File: config.mk
export PLATFORM = ihp-sg13g2
export DESIGN_NAME = systolic_mm2x2
export DESIGN_NICKNAME = d
export VERILOG_FILES = /design/src/rtl/mm_pkg.sv /design/src/rtl/mac_pe.sv /design/src/rtl/systolic_mm2x2.sv
export SDC_FILE = /design/constraint.sdc
export NUM_CORES = 2
export LEC_CHECK = 0
export BUFFER_PORTS_ARGS = -buffer_cell sg13g2_buf_2
export CAP_MARGIN = 15
export CORE_MARGIN = 20
export CORE_UTILIZATION = 45
export DETAILED_ROUTE_END_ITERATION = 12
export GPL_ROUTABILITY_DRIVEN = 1
export PLACE_DENSITY_LB_ADDON = 0.08
export SETUP_SLACK_MARGIN = 0.1
export SLEW_MARGIN = 20
export SYNTH_ARGS = -nofsm -noshare
export SYNTH_HDL_FRONTEND = slang
export SYNTH_SLANG_ARGS = --single-unit
File: constraint.sdc
create_clock -name clk -period 16.4 [get_ports clk]
set_clock_uncertainty 0.05 [all_clocks]
set_input_delay 1.64 -clock clk [delete_from_list [all_inputs] [get_ports clk]]
set_output_delay 1.64 -clock clk [all_outputs]
set_load 0.005 [all_outputs]
File: src/rtl/mm_pkg.sv
// Shared definitions for the 2x2 output-stationary systolic multiply core.
//   DEF_WIDTH / DEF_FRAC : default operand width and fractional bits (Q8.8)
//   RUN_LEN              : operand beats per product (k0..k3)
//   K_W                  : width of the RUN beat counter
//   state_t              : sequencing FSM states
//   acc_width()          : accumulator width for a given operand width
package mm_pkg;

  localparam int DEF_WIDTH = 16;
  localparam int DEF_FRAC  = 8;
  localparam int RUN_LEN   = 4;
  localparam int K_W       = 2;

  typedef enum logic [1:0] {
    IDLE = 2'd0,
    RUN  = 2'd1,
    DONE = 2'd2
  } state_t;

  // Full signed product plus one guard bit for the two-term dot product.
  function automatic int acc_width(input int width);
    return 2 * width + 1;
  endfunction

endpackage

File: src/rtl/mac_pe.sv
// One processing element of the systolic array.
//   clk, rst_n   : clock, synchronous active-high reset (rst_n = 1 resets)
//   en           : update the accumulator on this edge
//   load         : with en, load the product instead of adding it (k0 beat)
//   pass_clr     : zero the pass registers instead of capturing the inputs
//   a_in, b_in   : operands arriving from the left / from above
//   a_out, b_out : registered operands forwarded right / down
//   acc          : signed accumulator, 2*WIDTH+1 bits, no per-step rounding
module mac_pe
  import mm_pkg::*;
#(
  parameter int WIDTH = DEF_WIDTH
) (
  input  logic                       clk,
  input  logic                       rst_n,
  input  logic                       en,
  input  logic                       load,
  input  logic                       pass_clr,
  input  logic [WIDTH-1:0]           a_in,
  input  logic [WIDTH-1:0]           b_in,
  output logic [WIDTH-1:0]           a_out,
  output logic [WIDTH-1:0]           b_out,
  output logic [acc_width(WIDTH)-1:0] acc
);

  localparam int ACC_W = acc_width(WIDTH);

  logic signed [2*WIDTH-1:0] prod;
  logic        [ACC_W-1:0]   prod_ext;

  assign prod     = $signed(a_in) * $signed(b_in);
  assign prod_ext = {prod[2*WIDTH-1], prod};

  always_ff @(posedge clk) begin
    if (rst_n) begin
      a_out <= '0;
      b_out <= '0;
      acc   <= '0;
    end else begin
      if (pass_clr) begin
        a_out <= '0;
        b_out <= '0;
      end else begin
        a_out <= a_in;
        b_out <= b_in;
      end
      if (en) begin
        acc <= load ? prod_ext : acc + prod_ext;
      end
    end
  end

endmodule

File: src/rtl/systolic_mm2x2.sv
// Output-stationary 2x2 systolic multiply core: C = A x B over a 4-beat
// skewed operand window, results presented with a one-cycle out_valid pulse.
//   clk, rst_n         : clock, synchronous active-high reset (rst_n = 1 resets)
//   start              : first skewed operand beat (k0) is present on this edge
//   a_in0, a_in1       : A row streams (row 1 lags by one cycle)
//   b_in0, b_in1       : B column streams (column 1 lags by one cycle)
//   busy               : a product is in flight
//   out_valid          : one-cycle pulse when c00..c11 are final
//   c00, c01, c10, c11 : results, held until the next completed product
// Build option: define SYSTOLIC_SAT_EN to saturate each result to the signed
// WIDTH range; otherwise the low WIDTH bits of the shifted sum are kept.
//
// Operand handshake: there is no back-pressure. start is only accepted in
// IDLE; the upstream stage must then present beats k1..k3 on the following
// edges unconditionally, and out_valid has no ready to wait for.
module systolic_mm2x2
  import mm_pkg::*;
#(
  parameter int WIDTH = DEF_WIDTH,
  parameter int FRAC  = DEF_FRAC
) (
  input  logic             clk,
  input  logic             rst_n,
  input  logic             start,
  input  logic [WIDTH-1:0] a_in0,
  input  logic [WIDTH-1:0] a_in1,
  input  logic [WIDTH-1:0] b_in0,
  input  logic [WIDTH-1:0] b_in1,
  output logic             busy,
  output logic             out_valid,
  output logic [WIDTH-1:0] c00,
  output logic [WIDTH-1:0] c01,
  output logic [WIDTH-1:0] c10,
  output logic [WIDTH-1:0] c11
);

  localparam int ACC_W = acc_width(WIDTH);
  localparam logic signed [ACC_W-1:0] SAT_MAX = {{(ACC_W-WIDTH+1){1'b0}}, {(WIDTH-1){1'b1}}};
  localparam logic signed [ACC_W-1:0] SAT_MIN = {{(ACC_W-WIDTH+1){1'b1}}, {(WIDTH-1){1'b0}}};

  state_t         state, state_nxt;
  logic [K_W-1:0] k, k_nxt;
  logic           accept;
  logic           pe_en;
  logic           pass_clr;

  // Sequencing FSM: next state and beat counter.
  always_comb begin
    state_nxt = state;
    k_nxt     = k;
    accept    = 1'b0;
    case (state)
      IDLE: begin
        k_nxt = '0;
        if (start) begin
          accept    = 1'b1;
          state_nxt = RUN;
          k_nxt     = K_W'(1);
        end
      end
      RUN: begin
        k_nxt = k + K_W'(1);
        if (k == K_W'(RUN_LEN - 1)) begin
          state_nxt = DONE;
          k_nxt     = '0;
        end
      end
      DONE: begin
        state_nxt = IDLE;
        k_nxt     = '0;
      end
      default: begin
        state_nxt = IDLE;
        k_nxt     = '0;
      end
    endcase
  end

  // The start edge is beat k0: accumulators load rather than sum. Outside a
  // product the pass registers are zeroed so the next k0 sees clean edges.
  assign pe_en    = accept || (state == RUN);
  assign pass_clr = !pe_en;

  logic [WIDTH-1:0] a00_q, b00_q, b01_q, a10_q;
  logic [WIDTH-1:0] pe01_a_unused, pe10_b_unused, pe11_a_unused, pe11_b_unused;
  logic [ACC_W-1:0] acc_q [4];

  mac_pe #(.WIDTH(WIDTH)) u_pe00 (
    .clk(clk), .rst_n(rst_n), .en(pe_en), .load(accept), .pass_clr(pass_clr),
    .a_in(a_in0), .b_in(b_in0), .a_out(a00_q), .b_out(b00_q), .acc(acc_q[0])
  );

  mac_pe #(.WIDTH(WIDTH)) u_pe01 (
    .clk(clk), .rst_n(rst_n), .en(pe_en), .load(accept), .pass_clr(pass_clr),
    .a_in(a00_q), .b_in(b_in1), .a_out(pe01_a_unused), .b_out(b01_q), .acc(acc_q[1])
  );

  mac_pe #(.WIDTH(WIDTH)) u_pe10 (
    .clk(clk), .rst_n(rst_n), .en(pe_en), .load(accept), .pass_clr(pass_clr),
    .a_in(a_in1), .b_in(b00_q), .a_out(a10_q), .b_out(pe10_b_unused), .acc(acc_q[2])
  );

  mac_pe #(.WIDTH(WIDTH)) u_pe11 (
    .clk(clk), .rst_n(rst_n), .en(pe_en), .load(accept), .pass_clr(pass_clr),
    .a_in(a10_q), .b_in(b01_q), .a_out(pe11_a_unused), .b_out(pe11_b_unused), .acc(acc_q[3])
  );

  // Result formation: floor shift back to the operand format, then reduce.
  logic signed [ACC_W-1:0] sh    [4];
  logic        [WIDTH-1:0] c_red [4];

  for (genvar n = 0; n < 4; n++) begin : g_reduce
    always_comb begin
      sh[n] = $signed(acc_q[n]) >>> FRAC;
`ifdef SYSTOLIC_SAT_EN
      if (sh[n] > SAT_MAX)      c_red[n] = SAT_MAX[WIDTH-1:0];
      else if (sh[n] < SAT_MIN) c_red[n] = SAT_MIN[WIDTH-1:0];
      else                      c_red[n] = sh[n][WIDTH-1:0];
`else
      c_red[n] = sh[n][WIDTH-1:0];
`endif
    end
  end

`ifndef SYSTOLIC_SAT_EN
  // Wrap mode discards the bits above WIDTH by design.
  logic unused_sh_hi;
  assign unused_sh_hi = ^{sh[0][ACC_W-1:WIDTH], sh[1][ACC_W-1:WIDTH],
                          sh[2][ACC_W-1:WIDTH], sh[3][ACC_W-1:WIDTH]};
`endif

  always_ff @(posedge clk) begin
    if (rst_n) begin
      state     <= IDLE;
      k         <= '0;
      busy      <= 1'b0;
      out_valid <= 1'b0;
      c00       <= '0;
      c01       <= '0;
      c10       <= '0;
      c11       <= '0;
    end else begin
      state     <= state_nxt;
      k         <= k_nxt;
      busy      <= (state_nxt != IDLE);
      out_valid <= (state == DONE);
      // Accumulators settle at the k3 edge; capture them on the DONE edge.
      if (state == DONE) begin
        c00 <= c_red[0];
        c01 <= c_red[1];
        c10 <= c_red[2];
        c11 <= c_red[3];
      end
    end
  end

endmodule
File: ihp-sg13g2_excerpts/config.mk
# Some lines of ihp-sg13g2/config.mk
# The design's config.mk overrides what is set with ?=.
export DONT_USE_CELLS += \
sg13g2_lgcp_1 \
sg13g2_sighold \
sg13g2_slgcp_1 \
sg13g2_dfrbp_2
export CORE_MARGIN ?= 17.5
export PLACE_DENSITY ?= 0.65
export MIN_ROUTING_LAYER    ?= Metal2
export MAX_ROUTING_LAYER    ?= Metal5
File: ihp-sg13g2_excerpts/tech.lef
# Some lines of ihp-sg13g2/lef/sg13g2_tech.lef
LAYER Metal1
  TYPE ROUTING ;
  DIRECTION HORIZONTAL ;
  PITCH 0.42 ;
  WIDTH 0.16 ;
END Metal1
LAYER Metal2
  TYPE ROUTING ;
  DIRECTION VERTICAL ;
  PITCH 0.48 ;
  WIDTH 0.20 ;
END Metal2
LAYER Metal3
  TYPE ROUTING ;
  DIRECTION HORIZONTAL ;
  PITCH 0.42 ;
  WIDTH 0.20 ;
END Metal3
LAYER Metal4
  TYPE ROUTING ;
  DIRECTION VERTICAL ;
  PITCH 0.48 ;
  WIDTH 0.20 ;
END Metal4
LAYER Metal5
  TYPE ROUTING ;
  DIRECTION HORIZONTAL ;
  PITCH 0.42 ;
  WIDTH 0.20 ;
END Metal5
# Some lines of ihp-sg13g2/lef/sg13g2_stdcell.lef
SITE CoreSite
  CLASS CORE ;
  SIZE 0.48 BY 3.78 ;
END CoreSite
File: ihp-sg13g2_excerpts/setRC.tcl
# Some lines of ihp-sg13g2/setRC.tcl
# Resistance in kohm and capacitance in pF, per um of wire. Final timing uses extracted values instead.
set_layer_rc -layer Metal2 -resistance 2.53519E-03 -capacitance 1.69121E-04
set_layer_rc -layer Metal3 -resistance 1.54329E-03 -capacitance 1.82832E-04
set_layer_rc -layer Metal4 -resistance 6.31424E-04 -capacitance 1.66454E-04
set_layer_rc -layer Metal5 -resistance 6.84051E-04 -capacitance 8.57431E-05
set_wire_rc -signal -resistance 2.07259E-03 -capacitance 1.73072E-04
set_wire_rc -clock -resistance 2.48603E-03 -capacitance 1.44812E-04
File: ihp-sg13g2_excerpts/cells.lib
/* An excerpt, not the whole library; the values are those that the flow read. Cells: for some kinds
   of gate, the type with the most instances after synthesis. Some cells of the worst setup path
   after layout are included. Delay tables are given for some arcs of that path, cut to the rows and
   columns near its slews and loads. Where several tables fit an arc's edges, the slowest sets its
   delay; tables that set no delay on this path are left out. Other cells, attributes and tables are
   omitted. */
/* ihp-sg13g2/lib/sg13g2_stdcell_typ_1p20V_25C.lib */
library (sg13g2_stdcell_typ_1p20V_25C) {
  delay_model : table_lookup;
  capacitive_load_unit (1,pf);
  leakage_power_unit : "1pW";
  time_unit : "1ns";
  voltage_unit : "1V";
  nom_temperature : 25;
  nom_voltage : 1.2;
  operating_conditions (sg13g2_stdcell_typ_1p20V_25C) {
    process : 1;
    temperature : 25;
    voltage : 1.2;
  }
  lu_table_template (TIMING_DELAY_7x7ds1) {
    variable_1 : input_net_transition;
    variable_2 : total_output_net_capacitance;
  }
  cell (sg13g2_a21o_1) {
    area : 12.7008;
    pin (X) {
      direction : "output";
      function : "((A1*A2)+B1)";
      timing () {
        related_pin : "A2";
        timing_sense : positive_unate;
        timing_type : combinational;
        when : "!B1";
        cell_fall (TIMING_DELAY_7x7ds1) {
          index_1 ("0.0186, 0.0966");
          index_2 ("0.001, 0.0234");
          values ( \
            "0.100553, 0.165033", \
            "0.131804, 0.196942" \
          );
        }
      }
    }
    pin (A1) {
      direction : "input";
      capacitance : 0.00271758;
      rise_capacitance : 0.00270998;
      fall_capacitance : 0.00272519;
    }
    pin (A2) {
      direction : "input";
      capacitance : 0.00280734;
      rise_capacitance : 0.00285139;
      fall_capacitance : 0.00276328;
    }
    pin (B1) {
      direction : "input";
      capacitance : 0.00263163;
      rise_capacitance : 0.00269596;
      fall_capacitance : 0.00256731;
    }
  }
  cell (sg13g2_buf_2) {
    area : 9.072;
    pin (X) {
      direction : "output";
      function : "A";
      timing () {
        related_pin : "A";
        timing_sense : positive_unate;
        timing_type : combinational;
        cell_rise (TIMING_DELAY_7x7ds1) {
          index_1 ("0.0186, 0.0966");
          index_2 ("0.0468, 0.078, 0.1296");
          values ( \
            "0.126202, 0.169967, 0.241918", \
            "0.164723, 0.20844, 0.280341" \
          );
        }
      }
    }
    pin (A) {
      direction : "input";
      capacitance : 0.00261926;
      rise_capacitance : 0.002663;
      fall_capacitance : 0.00257552;
    }
  }
  cell (sg13g2_nand2_1) {
    area : 7.2576;
    cell_leakage_power : 81.2456;
    pin (Y) {
      direction : "output";
      function : "!(A*B)";
    }
    pin (A) {
      direction : "input";
      capacitance : 0.00288593;
      rise_capacitance : 0.00292764;
      fall_capacitance : 0.00284422;
    }
    pin (B) {
      direction : "input";
      capacitance : 0.00297812;
      rise_capacitance : 0.00309603;
      fall_capacitance : 0.0028602;
    }
  }
  cell (sg13g2_nor4_2) {
    area : 21.7728;
    pin (Y) {
      direction : "output";
      function : "!(A+B+C+D)";
      timing () {
        related_pin : "C";
        timing_sense : negative_unate;
        timing_type : combinational;
        cell_rise (TIMING_DELAY_7x7ds1) {
          index_1 ("0.0966, 0.174");
          index_2 ("0.001, 0.0468, 0.078");
          values ( \
            "0.115165, 0.392629, 0.577629", \
            "0.13108, 0.416917, 0.602156" \
          );
        }
      }
    }
    pin (A) {
      direction : "input";
      capacitance : 0.00575888;
      rise_capacitance : 0.00569235;
      fall_capacitance : 0.0058254;
    }
    pin (B) {
      direction : "input";
      capacitance : 0.00571716;
      rise_capacitance : 0.00569981;
      fall_capacitance : 0.0057345;
    }
    pin (C) {
      direction : "input";
      capacitance : 0.00567206;
      rise_capacitance : 0.00570015;
      fall_capacitance : 0.00564397;
    }
    pin (D) {
      direction : "input";
      capacitance : 0.00553397;
      rise_capacitance : 0.00571868;
      fall_capacitance : 0.00534926;
    }
  }
  cell (sg13g2_o21ai_1) {
    area : 9.072;
    cell_leakage_power : 126.64;
    pin (Y) {
      direction : "output";
      function : "!((A1+A2)*B1)";
      timing () {
        related_pin : "A1";
        timing_sense : negative_unate;
        timing_type : combinational;
        cell_rise (TIMING_DELAY_7x7ds1) {
          index_1 ("0.0186, 0.0966, 0.174");
          index_2 ("0.001, 0.0234, 0.039");
          values ( \
            "0.0668415, 0.223627, 0.330984", \
            "0.0953483, 0.256032, 0.363672", \
            "0.113884, 0.283765, 0.391799" \
          );
        }
      }
    }
    pin (A1) {
      direction : "input";
      capacitance : 0.00337155;
      rise_capacitance : 0.00346418;
      fall_capacitance : 0.00327892;
    }
    pin (A2) {
      direction : "input";
      capacitance : 0.0033406;
      rise_capacitance : 0.00352754;
      fall_capacitance : 0.00315366;
    }
    pin (B1) {
      direction : "input";
      capacitance : 0.00320963;
      rise_capacitance : 0.00329962;
      fall_capacitance : 0.00311964;
    }
  }
  cell (sg13g2_xnor2_1) {
    area : 14.5152;
    cell_leakage_power : 194.767;
    pin (Y) {
      direction : "output";
      function : "!(A^B)";
    }
    pin (A) {
      direction : "input";
      capacitance : 0.00562179;
      rise_capacitance : 0.00565498;
      fall_capacitance : 0.0055886;
    }
    pin (B) {
      direction : "input";
      capacitance : 0.00508831;
      rise_capacitance : 0.00510961;
      fall_capacitance : 0.00506701;
    }
  }
}
**Yosys cells after proc, flatten, opt, wreduce, memory -nomap -nowiden**

Index checks and enable logic that the tools add are counted.

- Word-level logic and storage cells: 45
- Output and inout port bits: 66
- Register bits after elaboration: 266
- Input port bits: 67

- Bitwise logic cells: 1
- $mul: 4
- $add $sub $neg: 5
- Equality and inequality tests: 3
- Multiplexer cells: 12
- Reductions and logical operators: 4

Operators with widths:

| cell | number |
|---|---|
| 33-bit adder | 4 |
| 33-bit two-way mux | 4 |
| 16-bit by 16-bit multiplier with 32-bit output | 4 |
| 2-bit case mux with 2 select lines | 2 |
| 2-bit two-way mux | 3 |
| 2-bit == test (second input constant) | 2 |
| 1-bit two-way mux | 3 |
| 2-bit by 1-bit adder with 2-bit output (second input constant) | 1 |
| 2-bit by 1-bit == test with 1-bit output (second input constant) | 1 |
| 2-bit logical NOT | 1 |
| 2-bit nonzero test | 1 |
| 2-bit OR reduction | 1 |
| 1-bit logical OR | 1 |
| 1-bit inverter | 1 |

**Longest topological paths before layout**

- Depth in word-level cells: 5
- Depth in mapped cells: 48

**Cells and area by module**

A second synthesis with hierarchy kept.

- Cell total of the unflattened synthesis: 12521
- Area, all modules: 140016.9 um^2

By module, submodules not included:

| module | area an instance (um^2) | sequential area each (um^2) | times used | cells each |
|---|---|---|---|---|
| mac_pe | 33452.5 | 3184.3 | 4 | 3055 |
| systolic_mm2x2 | 6207.1 | 3429.2 | 1 | 301 |

**Least setup slack after synthesis**

OpenSTA, ideal clock, no wires.

- Path kind: input port to flip-flop
- Start point: input b_in0[2]
- End point: register u_pe00.acc[23]
- Stages: 46
- Slack: 9.881 ns
- Arrival: 6.343 ns
- Data required time: 16.224 ns
- Path through: buf_8 > buf_8 > nand2_1 > xor2_1 > xor2_1 > buf_2 > nor2_1 > xnor2_1 > buf_2 > a221oi_1 > buf_1 > a22oi_1 > nor4_2 > or4_1 > buf_4 > nand2_1 > a221oi_1 > buf_2 > [10 not listed] > nor4_2 > buf_4 > a21oi_2 > o21ai_1 > buf_2 > a221oi_1 > nor4_2 > o21ai_1 > a22oi_1 > or2_2 > a22oi_1 > buf_4 > o21ai_1 > buf_4 > nand2_2 > a21o_1 > a221oi_1 > a21oi_1

- Cells in the longest elaborated chain, start to end: 3

RTL lines:

| item | line | source |
|---|---|---|
| start: declaration | systolic_mm2x2.sv:27 | `input logic [WIDTH-1:0] b_in0,` |
| 16-bit by 16-bit multiplier with 32-bit output (*) | mac_pe.sv:31 | `assign prod = $signed(a_in) * $signed(b_in);` |
| 33-bit adder | mac_pe.sv:48 | `acc <= load ? prod_ext : acc + prod_ext;` |
| 33-bit two-way mux (*) | mac_pe.sv:48 |  |
| end signal: assignment | mac_pe.sv:48 |  |
| end: declaration | mac_pe.sv:23 | `output logic [acc_width(WIDTH)-1:0] acc` |

Mark *: on every way between the ends. The rest lies on a longest branch, timed or not.
A chain may end at the register's enable or synchronous reset.

**Worst setup path in the final report**

- Start point: input a_in0[2]
- End point: register u_pe00.acc[23]

- Cells in the longest elaborated chain, start to end: 3

RTL lines:

| item | line | source |
|---|---|---|
| start: declaration | systolic_mm2x2.sv:25 | `input logic [WIDTH-1:0] a_in0,` |
| 16-bit by 16-bit multiplier with 32-bit output (*) | mac_pe.sv:31 |  |
| 33-bit adder | mac_pe.sv:48 |  |
| 33-bit two-way mux (*) | mac_pe.sv:48 |  |

Marked as above.

**Use of the excerpt's cells after synthesis**

Cells by type:

| cell | number | area of all instances (um^2) |
|---|---|---|
| nand2_1 | 1628 | 11815.4 |
| xnor2_1 | 1308 | 18985.9 |
| o21ai_1 | 942 | 8545.8 |
| buf_2 | 152 | 1378.9 |
| a21o_1 | 151 | 1917.8 |
| nor4_2 | 8 | 174.2 |
| other types (33) | 5060 | 56765.3 |
| total | 9249 | 99583.3 |

**Slew, load and delay along the final worst setup path**

With extracted wires. A load is pins plus wire; the timer also models wire resistance, so a delay can differ from the table's value at that load.

- Path kind: input port to flip-flop
- Arrival at the input port: 1.6400 ns

Arcs:

| cell | timing arc | edges | wire delay to the input (ns) | input slew (ns) | output load (pF) | arc delay (ns) | arrival at the output (ns) |
|---|---|---|---|---|---|---|---|
| buf_2 | A to X | rise to rise | 0.0001 | 0.0001 | 0.0495 | 0.1198 | 1.7599 |
| buf_1 | A to X | rise to rise | 0.0021 | 0.1075 | 0.0340 | 0.1817 | 1.9437 |
| buf_1 | A to X | rise to rise | 0.0006 | 0.1445 | 0.0397 | 0.2076 | 2.1519 |
| a22oi_1 | A1 to Y | rise to fall | 0.0003 | 0.1673 | 0.0053 | 0.1179 | 2.2701 |
| o21ai_1 | A2 to Y | fall to rise | 0.0000 | 0.0828 | 0.0214 | 0.2312 | 2.5013 |
| and2_1 | A to X | rise to rise | 0.0005 | 0.2398 | 0.0224 | 0.2006 | 2.7024 |
| nand3_1 | C to Y | rise to fall | 0.0002 | 0.1033 | 0.0042 | 0.1047 | 2.8073 |
| mux2_1 | A1 to X | fall to fall | 0.0000 | 0.0749 | 0.0079 | 0.1430 | 2.9503 |
| a221oi_1 | A2 to Y | fall to rise | 0.0001 | 0.0482 | 0.0151 | 0.2559 | 3.2062 |
| a22oi_1 | A1 to Y | rise to fall | 0.0001 | 0.2566 | 0.0064 | 0.1455 | 3.3518 |
| nor4_2 | C to Y | fall to rise | 0.0000 | 0.1007 | 0.0227 | 0.2478 | 3.5996 |
| or4_1 | A to X | rise to rise | 0.0002 | 0.2438 | 0.0131 | 0.1990 | 3.7988 |
| [10 not listed] | - | - | - | - | - | - | - |
| o21ai_1 | A1 to Y | fall to rise | 0.0001 | 0.0939 | 0.0119 | 0.1723 | 6.1602 |
| a221oi_1 | A2 to Y | rise to fall | 0.0001 | 0.1505 | 0.0072 | 0.1356 | 6.2960 |
| nor4_2 | A to Y | fall to rise | 0.0001 | 0.1194 | 0.0243 | 0.2822 | 6.5782 |
| nand2_2 | A to Y | rise to fall | 0.0004 | 0.2554 | 0.0115 | 0.1070 | 6.6856 |
| a22oi_1 | B1 to Y | fall to rise | 0.0000 | 0.0799 | 0.0076 | 0.1211 | 6.8068 |
| or3_1 | A to X | rise to rise | 0.0001 | 0.1063 | 0.0042 | 0.1186 | 6.9254 |
| a22oi_1 | A2 to Y | rise to fall | 0.0000 | 0.0346 | 0.0198 | 0.1356 | 7.0611 |
| o21ai_1 | A1 to Y | fall to rise | 0.0002 | 0.1734 | 0.0249 | 0.2939 | 7.3551 |
| nand2_2 | A to Y | rise to fall | 0.0003 | 0.2740 | 0.0104 | 0.1057 | 7.4611 |
| a21o_1 | A2 to X | fall to fall | 0.0001 | 0.0791 | 0.0060 | 0.1392 | 7.6004 |
| a221oi_1 | B1 to Y | fall to rise | 0.0001 | 0.0354 | 0.0040 | 0.1280 | 7.7285 |
| a21oi_1 | A2 to Y | rise to fall | 0.0000 | 0.1187 | 0.0018 | 0.0818 | 7.8103 |

- Arrival: 7.8103 ns
- Data required time: 16.5122 ns
- Slack: 8.7019 ns

==> metrics.csv <==
stage;metric;value;unit
status;outcome;completed;
power;power_leakage;7.79;uW
detailed_routing;metal4_length;8860;um
critical_path;worstReg2RegStart;u_pe10.a_out[1];
die;initial_core_util;0.456;
die;core;0.218;mm2
logic_synthesis;ys.warnings.count;1;
critical_path;startpoint;a_in0[2];
power;power.density;61.7;mW/mm2
place;place_inst;8979;
grt;overflow;0;
finish;nets;9087;
power;switchingPower;2840;uW
clock_tree;numCtsBuffers;39;
detailed_routing;wl_metal3;98800;um
critical_path;crit_path_frequent_cell;a221oi_1;
detailed_routing;viasPerCell;6.13;
place;placed_cell_area;0.0965;mm2
sta;drv_fanout;0;
critical_path;cp_slowest_stage_delay;0.34;ns
clock_tree;clock_latency;0.29;ns
sta;hold_slack;0.244;ns
sta;drv_slew;0;
flow_run;drv_cap;0;
sta;period_share;0.469;
clock_tree;clock_sinks;230;
grt;grt_max_degree;9;
grt;grt_pass1_vias;52600;
sta;rsz0062_at_grt;false;
power;ir_drop;3.76;mV
grt;grt_use_total;0.109;
clock_tree;postCtsSetupBuffers;0;
sta;finalHoldViolations;0;
grt;antenna_found_initial;0;
detailed_routing;routed_wl;226000;um
finish;drive_gt1_frac;0.0237;
die;rows;123;
detailed_routing;wl_per_cell;25.0;um
power;p_comb_frac;0.746;
logic_synthesis;ys_ff_latch;230;
power;intPower;3230;uW
clock_tree;cts_buffer_depth;3;
finish;fin_area;0.0985;mm2
critical_path;reg2reg_slack;9.95;ns
sta;period_minus_slack;7.70;ns
detailed_routing;drc;0;
sta;max-slew-margin-rel;0.723;
logic_synthesis;yosysSeqAreaShare;0.113;
sta;max_freq;130;MHz
hold_path;holdCritPathClass;flop to flop;
place;io_buffers;132;
die;fp.dieW;510;um
logic_synthesis;avgSynthCellArea;10.8;um2
clock_tree;cts.htree.levels;3;
finish;syn_to_final_growth;-1.11;%
critical_path;critPathKind;input port to flop;
logic_synthesis;yosysUniqueCellTypes;39;
grt;grt_pass1_wl;347000;um
die;io_pins;133;
clock_tree;path_clk_slew;0.03;ns
sta;finalSetupTns;0;ns
critical_path;crit_fanout;8;
power;power_frac_clock;0.096;
die;die_area;0.261;mm2
clock_tree;ctsHoldBuffers;0;
detailed_routing;postRouteAntennaNets;0;
place;place_congestion;0.483;
detailed_routing;vias;55300;
finish;instances_no_fill;9024;
critical_path;cp.required;16.51;ns
critical_path;cpMaxStageDelayCell;a221oi_1;
hold_path;min_from;c11[3];
sta;tightest_slew;0.694;ns
critical_path;arrival;7.81;ns
critical_path;critPathLaunchType;input port;
detailed_routing;first_pass_iters;5;
clock_tree;cts_tree;done;
detailed_routing;wl_metal2;118000;um
clock_tree;cts_root_buffer;buf_16;
die;tap_cells;0;
power;seqPwrFrac;0.157;
logic_synthesis;synth_ff_type;dfrbpq_1;
detailed_routing;drtIter0Drc;2900;
die;die_h;510;um
power;switching_share;0.467;
sta;setup_viol;0;
clock_tree;cts_resized;0;
logic_synthesis;syn-cell-area;0.0996;mm2
critical_path;worstSetupEndpointType;flop;
logic_synthesis;synthCells;9249;
place;dp.final_hpwl;190000;um
-- state kept, by name, indices dropped and copies added (netlist names) --
name / cells
c01: 16
u_pe01.b_out: 16
u_pe10.acc: 24
u_pe11.acc: 24
busy: 1
u_pe00.acc: 24
k: 2
c11: 16
out_valid: 1
c10: 16
u_pe01.acc: 24
u_pe00.b_out: 16
u_pe00.a_out: 16
c00: 16
state: 2
u_pe10.a_out: 16
-- cells by family after synthesis --
kind of cell              count (synthesis)  share of synthesized area
other                                     1                  0.0000729
DFF                                     230                      0.113
xor gates and xnor gates               1697                      0.247
muxes                                   115                     0.0210
buffers and inverters                  1374                      0.109
and+or+nand+nor                        3898                      0.321
AOI/OAI and AO/OA                      1934                      0.189
-- power by group through the flow --
| stage | clock [uW] | sequential [uW] | combinational, uW |
|---|---|---|---|
| 2_1_floorplan | 0 | 898 | 4170 |
| 3_3_place_gp | 0 | 964 | 4410 |
| 3_5_place_dp | 0 | 964 | 4510 |
| 4_1_cts | 588 | 958 | 4520 |
| 5_1_grt | 611 | 967 | 5090 |
| 6_report | 586 | 956 | 4540 |
-- cells in the mapped netlist, types with 26 or more instances --
library cell / instances / area (um2)
nand2_1: 1628 / 11800
xnor2_1: 1308 / 19000
nand4_1: 50 / 544
a221oi_1: 70 / 1020
and3_1: 26 / 330
a22oi_1: 193 / 2090
mux2_1: 115 / 2090
nor2_1: 722 / 5240
inv_1: 267 / 1450
buf_1: 839 / 6090
o21ai_1: 942 / 8550
a21o_1: 151 / 1920
a21oi_1: 571 / 5180
xor2_1: 389 / 5650
nand2b_1: 223 / 2020
dfrbpq_1: 230 / 11300
or3_1: 30 / 381
nand3b_1: 54 / 686
buf_4: 91 / 1320
nor2b_1: 146 / 1320
or2_1: 294 / 2670
nand3_1: 192 / 1740
and2_1: 343 / 3110
buf_2: 152 / 1380
nor3_1: 115 / 1040
-- worst paths after layout --
kind,endpoint,cells past startpoint
hold / removal,c11[3],2
setup reg to reg,u_pe11.acc[23],34
hold reg to reg,c11[3],2
setup / recovery,u_pe00.acc[23],34
-- placed cells by master (no fill, tap or decap), types with 26 or more instances in the layout --
master,count
or3_1,30
and3_1,26
inv_1,267
nor2_1,722
nand3_1,192
tiehi,230
a22oi_1,193
nand3b_1,54
a221oi_1,70
xor2_1,389
o21ai_1,942
buf_2,132
buf_16,42
dfrbpq_1,230
nand2b_1,223
nor2b_1,146
and2_1,343
nand4_1,50
mux2_1,115
or2_1,294
a21oi_1,571
nand2_1,1628
xnor2_1,1308
nor3_1,115
buf_1,475
a21o_1,151
-- layer usage --
metal	GRT usage	vias to the layer above	part of all wire
Metal2	0.267	24900	0.52
Metal5	0	-	0.00021
Metal4	0.00145	7	0.039
Metal1	-	29100	-
Metal3	0.176	1321	0.44
-- metrics by stage --
stage | util | setup slack [ns] | total power (uW)
floorplan | - | 9.88 | 5070
global placement | 0.442 | 8.60 | 5370
detailed placement | 0.442 | 8.45 | 5470
CTS | 0.451 | 8.86 | 6070
global route | 0.451 | 8.17 | 6670
finish | 0.451 | 8.70 | 6080
-- area by class of cell --
type	count	area (um2)
multi-input combinational	7644	77500
clock inverter	1	7.26
clock buffer	43	1930
inverter	268	1460
sequential	230	11300
tie	230	1670
timing repair buffer	607	4640
fill	14200	120000
antenna	1	5.44
-- worst max-delay path, delay by kind of cell --
kind	cells	cell delay, ns
AOI/OAI and AO/OA	17	3.13
buffers and inverters	3	0.51
muxes	1	0.14
and+or+nand+nor	13	2.40
(Power assumes the default switching activity.)
